## config.mk

```make
export PLATFORM = ihp-sg13g2
export DESIGN_NAME = mul_operand_sequencer
export DESIGN_NICKNAME = d
export VERILOG_FILES = /design/src/rtl/mul_operand_sequencer.sv
export SDC_FILE = /design/constraint.sdc
export NUM_CORES = 1
export LEC_CHECK = 0
export ABC_AREA = 1
export BUFFER_PORTS_ARGS = -buffer_cell sg13g2_buf_2
export CORE_MARGIN = 20
export CORE_UTILIZATION = 33
export DETAILED_ROUTE_END_ITERATION = 12
export PLACE_DENSITY = 0.54
export REMOVE_ABC_BUFFERS = 1
export SLEW_MARGIN = 5
export SYNTH_ARGS = -nofsm -noshare
export SYNTH_HDL_FRONTEND = slang
export SYNTH_SLANG_ARGS = --single-unit
```

## constraint.sdc

```tcl
create_clock -name clk -period 0.9 [get_ports clk]
set_input_delay 0.045 -clock clk [delete_from_list [all_inputs] [get_ports clk]]
set_output_delay 0.045 -clock clk [all_outputs]
set_load 0.02 [all_outputs]
```

## src/rtl/mul_operand_sequencer.sv

```systemverilog
// Front-end for the repeated-addition multiplier: takes an operand pair from a
// valid/ready stream and puts A then B on the shared bus with a start strobe.
// It then waits for done, with a watchdog, and hands the product to a
// valid/ready output stream.
module mul_operand_sequencer #(
   parameter int unsigned WIDTH   = 16,
   parameter int unsigned TIMEOUT = 1023,
   parameter int unsigned CNT_W   = 8
) (
   input  logic             clk,
   input  logic             rst_n,
   input  logic             in_valid,
   output logic             in_ready,
   input  logic [WIDTH-1:0] in_a,
   input  logic [WIDTH-1:0] in_b,
   output logic             mul_start,
   output logic [WIDTH-1:0] mul_data,
   input  logic             mul_done,
   input  logic [WIDTH-1:0] mul_product,
   output logic             out_valid,
   input  logic             out_ready,
   output logic [WIDTH-1:0] out_product,
   output logic             out_error,
   output logic [CNT_W-1:0] op_count
);

   localparam int unsigned   TW    = (TIMEOUT > 1) ? $clog2(TIMEOUT) : 1;
   localparam logic [TW-1:0] TLAST = TW'(TIMEOUT - 1);

   typedef enum logic [2:0] {StIdle, StLoadA, StLoadB, StWait, StOut} state_e;

   state_e           r_state;
   state_e           w_state_d;
   logic             r_armed;    // low only until the first edge after reset
   logic [WIDTH-1:0] r_a;
   logic [WIDTH-1:0] r_b;
   logic [TW-1:0]    r_timer;
   logic [WIDTH-1:0] r_product;
   logic             r_error;
   logic [CNT_W-1:0] r_count;
   logic             w_in_fire;
   logic             w_out_fire;
   logic             w_timeout;

   assign w_in_fire  = (r_state == StIdle) && r_armed && in_valid;
   assign w_out_fire = (r_state == StOut) && out_ready;
   assign w_timeout  = (r_timer == TLAST);

   assign out_product = r_product;
   assign out_error   = r_error;
   assign op_count    = r_count;

   // State register
   always_ff @(posedge clk or negedge rst_n) begin
      if (!rst_n) begin
         r_state <= StIdle;
      end else begin
         r_state <= w_state_d;
      end
   end

   // Next-state and state-decoded outputs
   always_comb begin
      w_state_d = r_state;
      in_ready  = 1'b0;
      mul_start = 1'b0;
      mul_data  = r_b;   // B stays on the bus after LOADB
      out_valid = 1'b0;
      unique case (r_state)
         StIdle: begin
            in_ready = r_armed;
            if (w_in_fire) w_state_d = StLoadA;
         end
         StLoadA: begin
            mul_start = 1'b1;
            mul_data  = r_a;
            w_state_d = StLoadB;
         end
         StLoadB: begin
            mul_start = 1'b1;
            w_state_d = StWait;
         end
         StWait: begin
            if (mul_done || w_timeout) w_state_d = StOut;
         end
         StOut: begin
            out_valid = 1'b1;
            if (out_ready) w_state_d = StIdle;
         end
         default: w_state_d = StIdle;
      endcase
   end

   // Operand capture, watchdog timer, result capture and op counter
   always_ff @(posedge clk or negedge rst_n) begin
      if (!rst_n) begin
         r_armed   <= 1'b0;
         r_a       <= '0;
         r_b       <= '0;
         r_timer   <= '0;
         r_product <= '0;
         r_error   <= 1'b0;
         r_count   <= '0;
      end else begin
         r_armed <= 1'b1;
         if (w_in_fire) begin
            r_a <= in_a;
            r_b <= in_b;
         end
         if (r_state == StLoadB) begin
            r_timer <= '0;
         end else if ((r_state == StWait) && !mul_done && !w_timeout) begin
            r_timer <= r_timer + 1'b1;
         end
         // done wins over a timeout landing on the same cycle
         if (r_state == StWait) begin
            if (mul_done) begin
               r_product <= mul_product;
               r_error   <= 1'b0;
            end else if (w_timeout) begin
               r_product <= '0;
               r_error   <= 1'b1;
            end
         end
         if (w_out_fire && !r_error) begin
            r_count <= r_count + 1'b1;
         end
      end
   end

endmodule
```

==> impl_results.md, run 1 <==
- Status: complete, but fails checks
- Failing checks: fanout limit, setup timing
- Ranking of synthesized cells by area: dfrbpq_1, mux2_1, nand2_1, nand3_1, buf_8
- DRC viols: 0
- Period utilization: 135%
- First DRT Iteration DRCs: 77
- Post-synthesis sequential area ratio: 58.1%
- Starting Density: 34.7%
- Crit-path max FO: 5
- Top-count cell post-synth: nand2_1
- Die Ht: 175 um
- Endpoints failing setup: 84
- H-tree Lvls: 4
- Vias per cell: 4.84
- Die W: roughly 170 um
- Max Cap Viol: 0
- CP Class: register to primary output
- # diodes: 0
- Well-Tap Cells: 0
- Synthesized area per cell: around 20 um^2
- Num Clock Sinks: 71
- DIE AREA: just over 30000 um^2
- Initial antenna violation count: 0
- WL/cell: 22.8 um
- Fin Hold WS: 187 ps
- Worst hold-check path type: input port to register
- Drt pass-1 iters: 4
- Final worst slack: -311 ps
- Synth Flop Type: dfrbpq_1
- Largest area contributor in the netlist: dfrbpq_1
- Layout Skew: approximately 3.2 ps
- P&R area growth vs syn: 62.3%
- Port Buf Inserts: 96
- Cells after synthesis: 306
- CTS tree: built
- Worst EP required: 850 ps
- Core Util, Final: 56.3%
- Post-DP HPWL: 9470 um
- GRT overflow: 0
- Final hold vios: 0
- Worst vdd ir: 15.6 mV
- Boundary Pins: 97
- Vias in the first global route: 3189
- Root Buffer: buf_4
- Fraction of layout cells with a size suffix above 1: 39.8%
- Core area: 17300 um^2
- Final nets: 632
- Share of the synthesized area in the top cell type: 58.1%
- Worst-path clk slew: 30 ps
- Post-synth top cells: nand2_1, dfrbpq_1, mux2_1
- CP Capture Type: primary output
- Rel. slew slack: 90.8%
- Cell Rows: 34
- Post-layout min period: 1210 ps
- Power Total: approximately 14 mW
- Fin cells: 586
- GP Congestion: 0.523
- P_leak: 561 nW
- Count of different cell masters after synthesis: 25
- Max Fclk: 826 MHz
- GRT Total Usage: 6.01%
- Cell Pwr Density: 1440 nW/um^2
- Via count: 2838
- Latest clock arrival within the worst-skew pair: 330 ps
- Area after DPL: ~7400 um^2
- Unrepaired setup endpoints after global routing: yes
- Worst Setup Start Kind: register
- Final Max Slew Viols: 0
- DP Cell Count: 473
- Synthesized flop and latch total: 71
- First-pass GRT wire length: 20800 um
- Post-Syn Area: 5990 um^2
- Inserted Clock Buffers: 17
- CTS Buffer Depth: 2
- Routed WL: between 10000 and 15000 um
- Synth Warn #: 1
- Antenna-violating nets left: 0
- Worst Max-Slew Pin Slew: 230 ps
- WP data arrival: 1170 ps
- Max-fanout violation count: 1
- Finished Cell Area: 9720 um^2
- Largest net degree at the start of global routing: 17
state kept, by name, indices dropped and copies added (netlist names):
name	count
r_state	3
op_count	8
out_error	1
out_product	16
r_timer	10
r_armed	1
r_a	16
r_b	16
path summary, 6_finish.rpt:
path	startpoint	cells after the start	slack [ps]	to
max in group asynchronous	rst_n	4	240	out_product[3]$_DFFE_PN0P_
hold reg to reg	op_count[7]$_DFFE_PN0P_	1	280	op_count[7]$_DFFE_PN0P_
setup reg to reg	r_state[0]$_DFFE_PN0P_	11	-270	r_state[0]$_DFFE_PN0P_
setup / recovery	r_state[0]$_DFFE_PN0P_	7	-310	mul_data[0]
hold / removal	in_valid	5	190	r_b[7]$_DFFE_PN0P_
min in group asynchronous	rst_n	3	380	r_b[12]$_DFFE_PN0P_
metrics by stage:
step	setup slack [ps]	TNS [ps]
after detailed placement	-89.2	-2100
after CTS	-322	-12870
after global placement	-81.1	-1570
final	-311	-17730
after global routing	-406	-23830
after floorplan	-911	-34650
final cells by class:
class / instances / area (um^2)
tie: 1 / 7.26
fill: 932 / 7550
sequential: 71 / 3490
multi-input combinational: 206 / 2400
clock buffer: 17 / 392
clock inverter: 9 / 49.0
timing repair buffer: 264 / 3260
inverter: 18 / 116
what timing repair did:
item / 4_1_cts / 5_1_grt
hold endpoints to repair: 50 / 2
hold buffers: 50 / 1
setup buffers: 30 / 10
setup endpoints to repair: 86 / 88
resized for setup: 80 / 28
pin swaps: 25 / 6
per-layer routing:
layer / GRT usage, % / part of all wire [%] / vias up / wire length (um)
Metal1: - / - / 1615 / -
Metal2: 16.0 / 60 / 1198 / 7980
Metal4: 0.0590 / 1.3 / 0 / 173
Metal5: 0 / 0 / - / 0
Metal3: 8.87 / 39 / 25 / 5210
layout by cell type (no fill, tap or decap), drive strengths merged, types with 4 or more instances in the layout:
| cell type | count |
|---|---|
| a21oi | 8 |
| buf | 230 |
| dfrbpq | 71 |
| dlygate4sd3 | 51 |
| inv | 27 |
| mux2 | 48 |
| nand2 | 91 |
| nand2b | 4 |
| nand3 | 20 |
| nor2 | 11 |
| nor2b | 8 |
| nor3 | 6 |
| xnor2 | 4 |
critical path, cell delays in order, from the launching register on:
cell and delay (ps):
dfrbpq_2 200, inv_4 30, nor2_2 50, buf_2 80, nand2_2 100, buf_8 120
mux2_1 160, buf_8 90
kinds of logic after synthesis:
| family | synth area share, % |
|---|---|
| other | 0.121 |
| XOR/XNOR | 1.45 |
| AO/OA/AOI/OAI | 1.76 |
| AND/OR/NAND/NOR | 19.2 |
| multiplexers | 14.5 |
| flip-flops | 58.1 |
| buffers and inverters | 4.85 |
power breakdown:
group	internal (mW)	total, mW	switching [mW]
sequential	5.95	6.39	0.439
combinational	3.18	5.40	2.22
clock	1.37	2.23	0.858
total	10.5	14.0	3.52
Power figures use the tool's default switching activity.
==> inputs of run 2 (changes only) <==
==> constraint.sdc (replaced) <==
create_clock -name clk -period 0.9 [get_ports clk]
set_input_delay 0 -clock clk [delete_from_list [all_inputs] [get_ports clk]]
set_output_delay 0 -clock clk [all_outputs]
set_load 0.02 [all_outputs]
==> impl_results.md, run 2 (synthesis gave the netlist of run 1 again) <==
- Layout Skew: 4.88 ps (was 3.17 ps)
- WL/cell: 23.5 um (was 22.8 um)
- Max Fclk: 866 MHz (was 826 MHz)
- Fin Hold WS: 72.3 ps (was 187 ps)
- Final worst slack: -254 ps (was -311 ps)
- Endpoints failing setup: 88 (was 84)
- # fillers: 940 (was 932)
- First DRT Iteration DRCs: 93 (was 77)
- Starting Density: 34.7% (unchanged)
- GP Congestion: 0.527 (was 0.523)
- Largest net degree at the start of global routing: 17 (unchanged)
- Antenna-violating nets left: 0 (unchanged)
- Die Ht: 175 um (unchanged)
- Commonest cells after routing, fill and taps aside: buf_2, dfrbpq_1, buf_1 (was buf_2, buf_1, dfrbpq_1)
- CP Class: register to primary output (unchanged)
- Period utilization: 128% (was 135%)
- Worst-path clk slew: 30 ps (about the same)
- Post-layout min period: 1150 ps (was 1210 ps)
- Fin cells: 573 (was 586)
- GRT overflow: 0 (unchanged)
- Core area: 17300 um^2 (unchanged)
- Worst hold-check path type: input port to register (unchanged)
- Worst EP required: 900 ps (was 850 ps)
- Initial antenna violation count: 0 (unchanged)
- Fraction of layout cells with a size suffix above 1: 41.2% (was 39.8%)
- Root Buffer: buf_4 (unchanged)
- Final nets: 619 (was 632)
- Worst Max-Slew Pin Slew: 230 ps (about the same)
- Status: complete, but fails checks (unchanged)
- Drt pass-1 iters: 4 (unchanged)
- Crit-path max FO: 8 (was 5)
- Routed WL: 13400 um (about the same)
- Cell Pwr Density: 1430 nW/um^2 (was 1440 nW/um^2)
- Latest clock arrival within the worst-skew pair: 330 ps (about the same)
- Final Max Slew Viols: 0 (unchanged)
- Failing checks: fanout limit, setup timing (unchanged)
- Vias per cell: 4.98 (was 4.84)
- Worst vdd ir: 17.5 mV (was 15.6 mV)
- Core Util, Final: 55.2% (was 56.3%)
- Final hold vios: 0 (unchanged)
- DIE AREA: 30500 um^2 (unchanged)
- Post-DP HPWL: 9610 um (was 9470 um)
- DRC viols: 0 (unchanged)
- Cell Rows: 34 (unchanged)
- DP Cell Count: 470 (was 473)
- CTS Buffer Depth: 2 (unchanged)
- Via count: 2854 (was 2838)
- Rel. slew slack: 90.8% (about the same)
- CTS tree: built (unchanged)
- Reg2reg start: r_state[0]$_DFFE_PN0P_ (unchanged)
- # diodes: 0 (unchanged)
- WP data arrival: 1150 ps (was 1170 ps)
- Setup_tns: -8580 ps (was -17730 ps)
- Vias in the first global route: 3143 (was 3189)
- Worst Setup Start Kind: register (unchanged)
- H-tree Lvls: 4 (unchanged)
- Well-Tap Cells: 0 (unchanged)
- Num Clock Sinks: 71 (unchanged)
- P&R area growth vs syn: 59.3% (was 62.3%)
- Hold Crit Start: in_valid (unchanged)
- Boundary Pins: 97 (unchanged)
- CP Capture Type: primary output (unchanged)
- Unrepaired setup endpoints after global routing: yes (unchanged)
- Die W: 175 um (unchanged)
- Max-fanout violation count: 1 (unchanged)
- Most common cell after layout, fill and taps aside: buf_2 (unchanged)
- Port Buf Inserts: 96 (unchanged)
- Inserted Clock Buffers: 17 (unchanged)
- P_leak: 570 nW (was 561 nW)
- CP Launch Point: r_state[0]$_DFFE_PN0P_ (unchanged)
- First-pass GRT wire length: 20400 um (was 20800 um)
- GRT Total Usage: 5.98% (was 6.01%)
- Max Cap Viol: 0 (unchanged)
## run 2: where the power goes
group / internal (mW) / switching [mW]
Sequential: 5.95 / 0.464
Combinational: 2.82 / 2.17
Clock: 1.37 / 0.874
Total: 10.1 / 3.51
## run 2: through the flow
step / worst slack (ps) / total power, mW / instance area (um^2)
after floorplan: -911 / 8.51 / 5810
final: -254 / 13.6 / 9540
after global placement: -109 / 10.2 / 7390
after global routing: -362 / 14.3 / 9540
after detailed placement: -140 / 10.2 / 7390
after CTS: -283 / 13.3 / 9170
## run 2: path summary, 6_finish.rpt
path	slack [ps]	to	cells after the start
setup / recovery	-250	mul_data[4]	7
hold / removal	70	r_state[0]$_DFFE_PN0P_	6
setup reg to reg	-130	op_count[7]$_DFFE_PN0P_	8
hold reg to reg	280	op_count[7]$_DFFE_PN0P_	1
max in group asynchronous	290	r_b[10]$_DFFE_PN0P_	4
min in group asynchronous	320	r_a[9]$_DFFE_PN0P_	3
## run 2: final cells by class
| class | count | area [um^2] | share of cell area (%) |
|---|---|---|---|
| multi-input combinational | 206 | 2410 | 25.3 |
| clock inverter | 9 | 49.0 | 0.514 |
| timing repair buffer | 251 | 3070 | 32.2 |
| clock buffer | 17 | 392 | 4.11 |
| inverter | 18 | 116 | 1.22 |
| tie | 1 | 7.26 | 0.0761 |
| sequential | 71 | 3490 | 36.6 |
## run 2: layer usage
metal	part of all wire, %	vias up	routed length [um]	track usage [%]
Metal3	40	27	5320	8.80
Metal1	-	1586	-	-
Metal5	0	-	0	0
Metal4	0.83	0	111	0
Metal2	60	1241	8010	16.0
## run 2: critical path, stage by stage, from the launching register on
cell and delay (ps):
dfrbpq_2 200, inv_4 30, nor2_2 50, buf_1 80
nand2_2 100, buf_8 120, mux2_1 160, buf_8 90
## run 2: what timing repair did
item	in CTS	in global routing
hold endpoints to repair	56	0
setup buffers	18	9
gates cloned	0	0
hold buffers	51	0
pin swaps	14	11
gates resized for setup	64	45
setup endpoints to repair	86	88
==> inputs of run 3 (changes only) <==
==> constraint.sdc (replaced) <==
create_clock -name clk -period 0.9 [get_ports clk]
set_input_delay 0 -clock clk [delete_from_list [all_inputs] [get_ports clk]]
set_output_delay 0 -clock clk [all_outputs]
set_load 0.05 [all_outputs]
==> impl_results.md, run 3 (synthesis gave the netlist of run 1 again) <==
- P_leak: 577 nW (was 570 nW)
- Drt pass-1 iters: 4 (unchanged)
- Worst-path clk slew: 30 ps (about the same)
- Crit-path max FO: 5 (was 8)
- DIE AREA: 30500 um^2 (unchanged)
- Core area: 17300 um^2 (unchanged)
- Vias in the first global route: 3110 (was 3143)
- Via count: 2854 (unchanged)
- Worst vdd ir: 38.8 mV (was 17.5 mV)
- Period utilization: 131% (was 128%)
- Status: complete, but fails checks (unchanged)
- Cell Rows: 34 (unchanged)
- Die Ht: 175 um (unchanged)
- # diodes: 0 (unchanged)
- Worst Max-Slew Pin Slew: 231 ps (was 230 ps)
- Boundary Pins: 97 (unchanged)
- Worst Setup Start Kind: register (unchanged)
- Fraction of layout cells with a size suffix above 1: 33.7% (was 41.2%)
- Inserted Clock Buffers: 17 (unchanged)
- Starting Density: 34.7% (unchanged)
- First-pass GRT wire length: 20600 um (was 20400 um)
- Antenna-violating nets left: 0 (unchanged)
- Sequential cell area: 3480 um^2 (was 3490 um^2)
- Final nets: 615 (was 619)
- Cell Pwr Density: 1600 nW/um^2 (was 1430 nW/um^2)
- WL/cell: 23.4 um (was 23.5 um)
- # fillers: 931 (was 940)
- WP data arrival: 1180 ps (was 1150 ps)
- GRT Total Usage: 6.00% (was 5.98%)
- Unrepaired setup endpoints after global routing: yes (unchanged)
- Vias per cell: 5.02 (was 4.98)
- Initial antenna violation count: 0 (unchanged)
- Critical Path Max Stage Delay: 200 ps (about the same)
- Final Max Slew Viols: 0 (unchanged)
- Max Fclk: 849 MHz (was 866 MHz)
- CTS Buffer Depth: 2 (unchanged)
- Slowest cell on the critical path: dfrbpq_2 (unchanged)
- Commonest cells after routing, fill and taps aside: buf_2, dfrbpq_1, buf_1 (unchanged)
- Well-Tap Cells: 0 (unchanged)
- Final hold vios: 0 (unchanged)
- Post-Place Setup Slack: -83.4 ps (was -140 ps)
- CP Class: register to primary output (unchanged)
- Root Buffer: buf_4 (unchanged)
- Fin cells: 569 (was 573)
- Final worst slack: -278 ps (was -254 ps)
- Worst EP required: 900 ps (about the same)
- Latest clock arrival within the worst-skew pair: 330 ps (about the same)
- DRC viols: 0 (unchanged)
- Die W: 175 um (unchanged)
- Max-fanout violation count: 1 (unchanged)
- Most frequent CP cell: buf_8 (unchanged)
- CP Cell Sequence: inv_4, nor2_2, buf_1, nand2_2, buf_8, mux2_1, buf_8 (unchanged)
- Port Buf Inserts: 96 (unchanged)
- H-tree Lvls: 4 (unchanged)
- Worst hold-check path type: input port to register (unchanged)
- P&R area growth vs syn: 57.8% (was 59.3%)
- Failing checks: fanout limit, setup timing (unchanged)
- Rel. slew slack: 90.8% (about the same)
- GP Congestion: 0.523 (was 0.527)
- Most common cell after layout, fill and taps aside: buf_2 (unchanged)
- Post-layout min period: 1180 ps (was 1150 ps)
- Num Clock Sinks: 71 (unchanged)
- CP Capture Type: primary output (unchanged)
- GRT overflow: 0 (unchanged)
- Routed WL: 13300 um (was 13400 um)
- CTS tree: built (unchanged)
- Max Cap Viol: 0 (unchanged)
- DP Cell Count: 473 (was 470)
- Endpoints failing setup: 83 (was 88)
- Largest net degree at the start of global routing: 17 (unchanged)
- First DRT Iteration DRCs: 77 (was 93)
- Multi-input gate area: 2310 um^2 (was 2410 um^2)
- Post-DP HPWL: 9540 um (was 9610 um)
- Layout Skew: 6.60 ps (was 4.88 ps)
==> run 3: timing repair <==
item                                    in CTS  in global routing
setup buffers                               40                  5
endpoints found under the hold margin       55                  0
gates resized for setup                     73                 17
hold buffers                                51                  0
pin swaps                                   19                  5
endpoints found under the setup margin      86                 88
cloned                                       0                  0
==> run 3: report_power, final <==
group	switching, mW	internal [mW]	total [mW]
Clock	0.882	1.37	2.25
Combinational	3.22	3.23	6.45
Sequential	0.429	5.94	6.37
Total	4.53	10.5	15.1
==> run 3: path summary, 6_finish.rpt <==
kind                                              start                       to  slack [ps]  cells after the start
worst max-delay path             r_state[0]$_DFFE_PN0P_              mul_data[0]        -280                      7
worst min-delay path                           in_valid   r_state[0]$_DFFE_PN0P_          90                      6
worst max register to register   r_state[0]$_DFFE_PN0P_       r_a[1]$_DFFE_PN0P_        -160                      9
worst min register to register  op_count[7]$_DFFE_PN0P_  op_count[7]$_DFFE_PN0P_         270                      1
max in group asynchronous                         rst_n      r_a[10]$_DFFE_PN0P_         270                      4
min in group asynchronous                         rst_n       r_b[7]$_DFFE_PN0P_         280                      2
==> run 3: cell type report <==
class / instances / share of cell area [%]
Sequential cell: 71 / 36.8
Multi-Input combinational cell: 206 / 24.4
Clock buffer: 17 / 4.15
Inverter: 18 / 1.21
Clock inverter: 9 / 0.518
Timing Repair Buffer: 247 / 32.8
Tie cell: 1 / 0.0768
==> run 3: worst max-delay path, delay by kind of cell, from the launching register on <==
family / cells / cell delay (ps)
buf+inv: 4 / 330
flops: 1 / 200
simple gates: 2 / 160
mux: 1 / 160
==> run 3: stage by stage <==
stage / total power [mW] / cell area (um^2) / hold WS [ps] / util (%) / setup TNS, ps
after CTS: 14.9 / 9210 / 51.9 / 53.3 / -12490
after global routing: 15.7 / 9450 / 69.8 / 54.7 / -18340
final: 15.1 / 9450 / 89.2 / 54.7 / -11750
after global placement: 11.2 / 7410 / 169 / 42.9 / -1040
after detailed placement: 11.3 / 7410 / 174 / 42.9 / -1800
after floorplan: 9.54 / 5810 / 97.0 / - / -35870
==> run 3: layer usage <==
layer	track usage (%)	up-vias	wire, um
Metal1	-	1577	-
Metal2	16.1	1245	7810
Metal4	0	0	142
Metal3	8.78	32	5370
Metal5	0	-	0
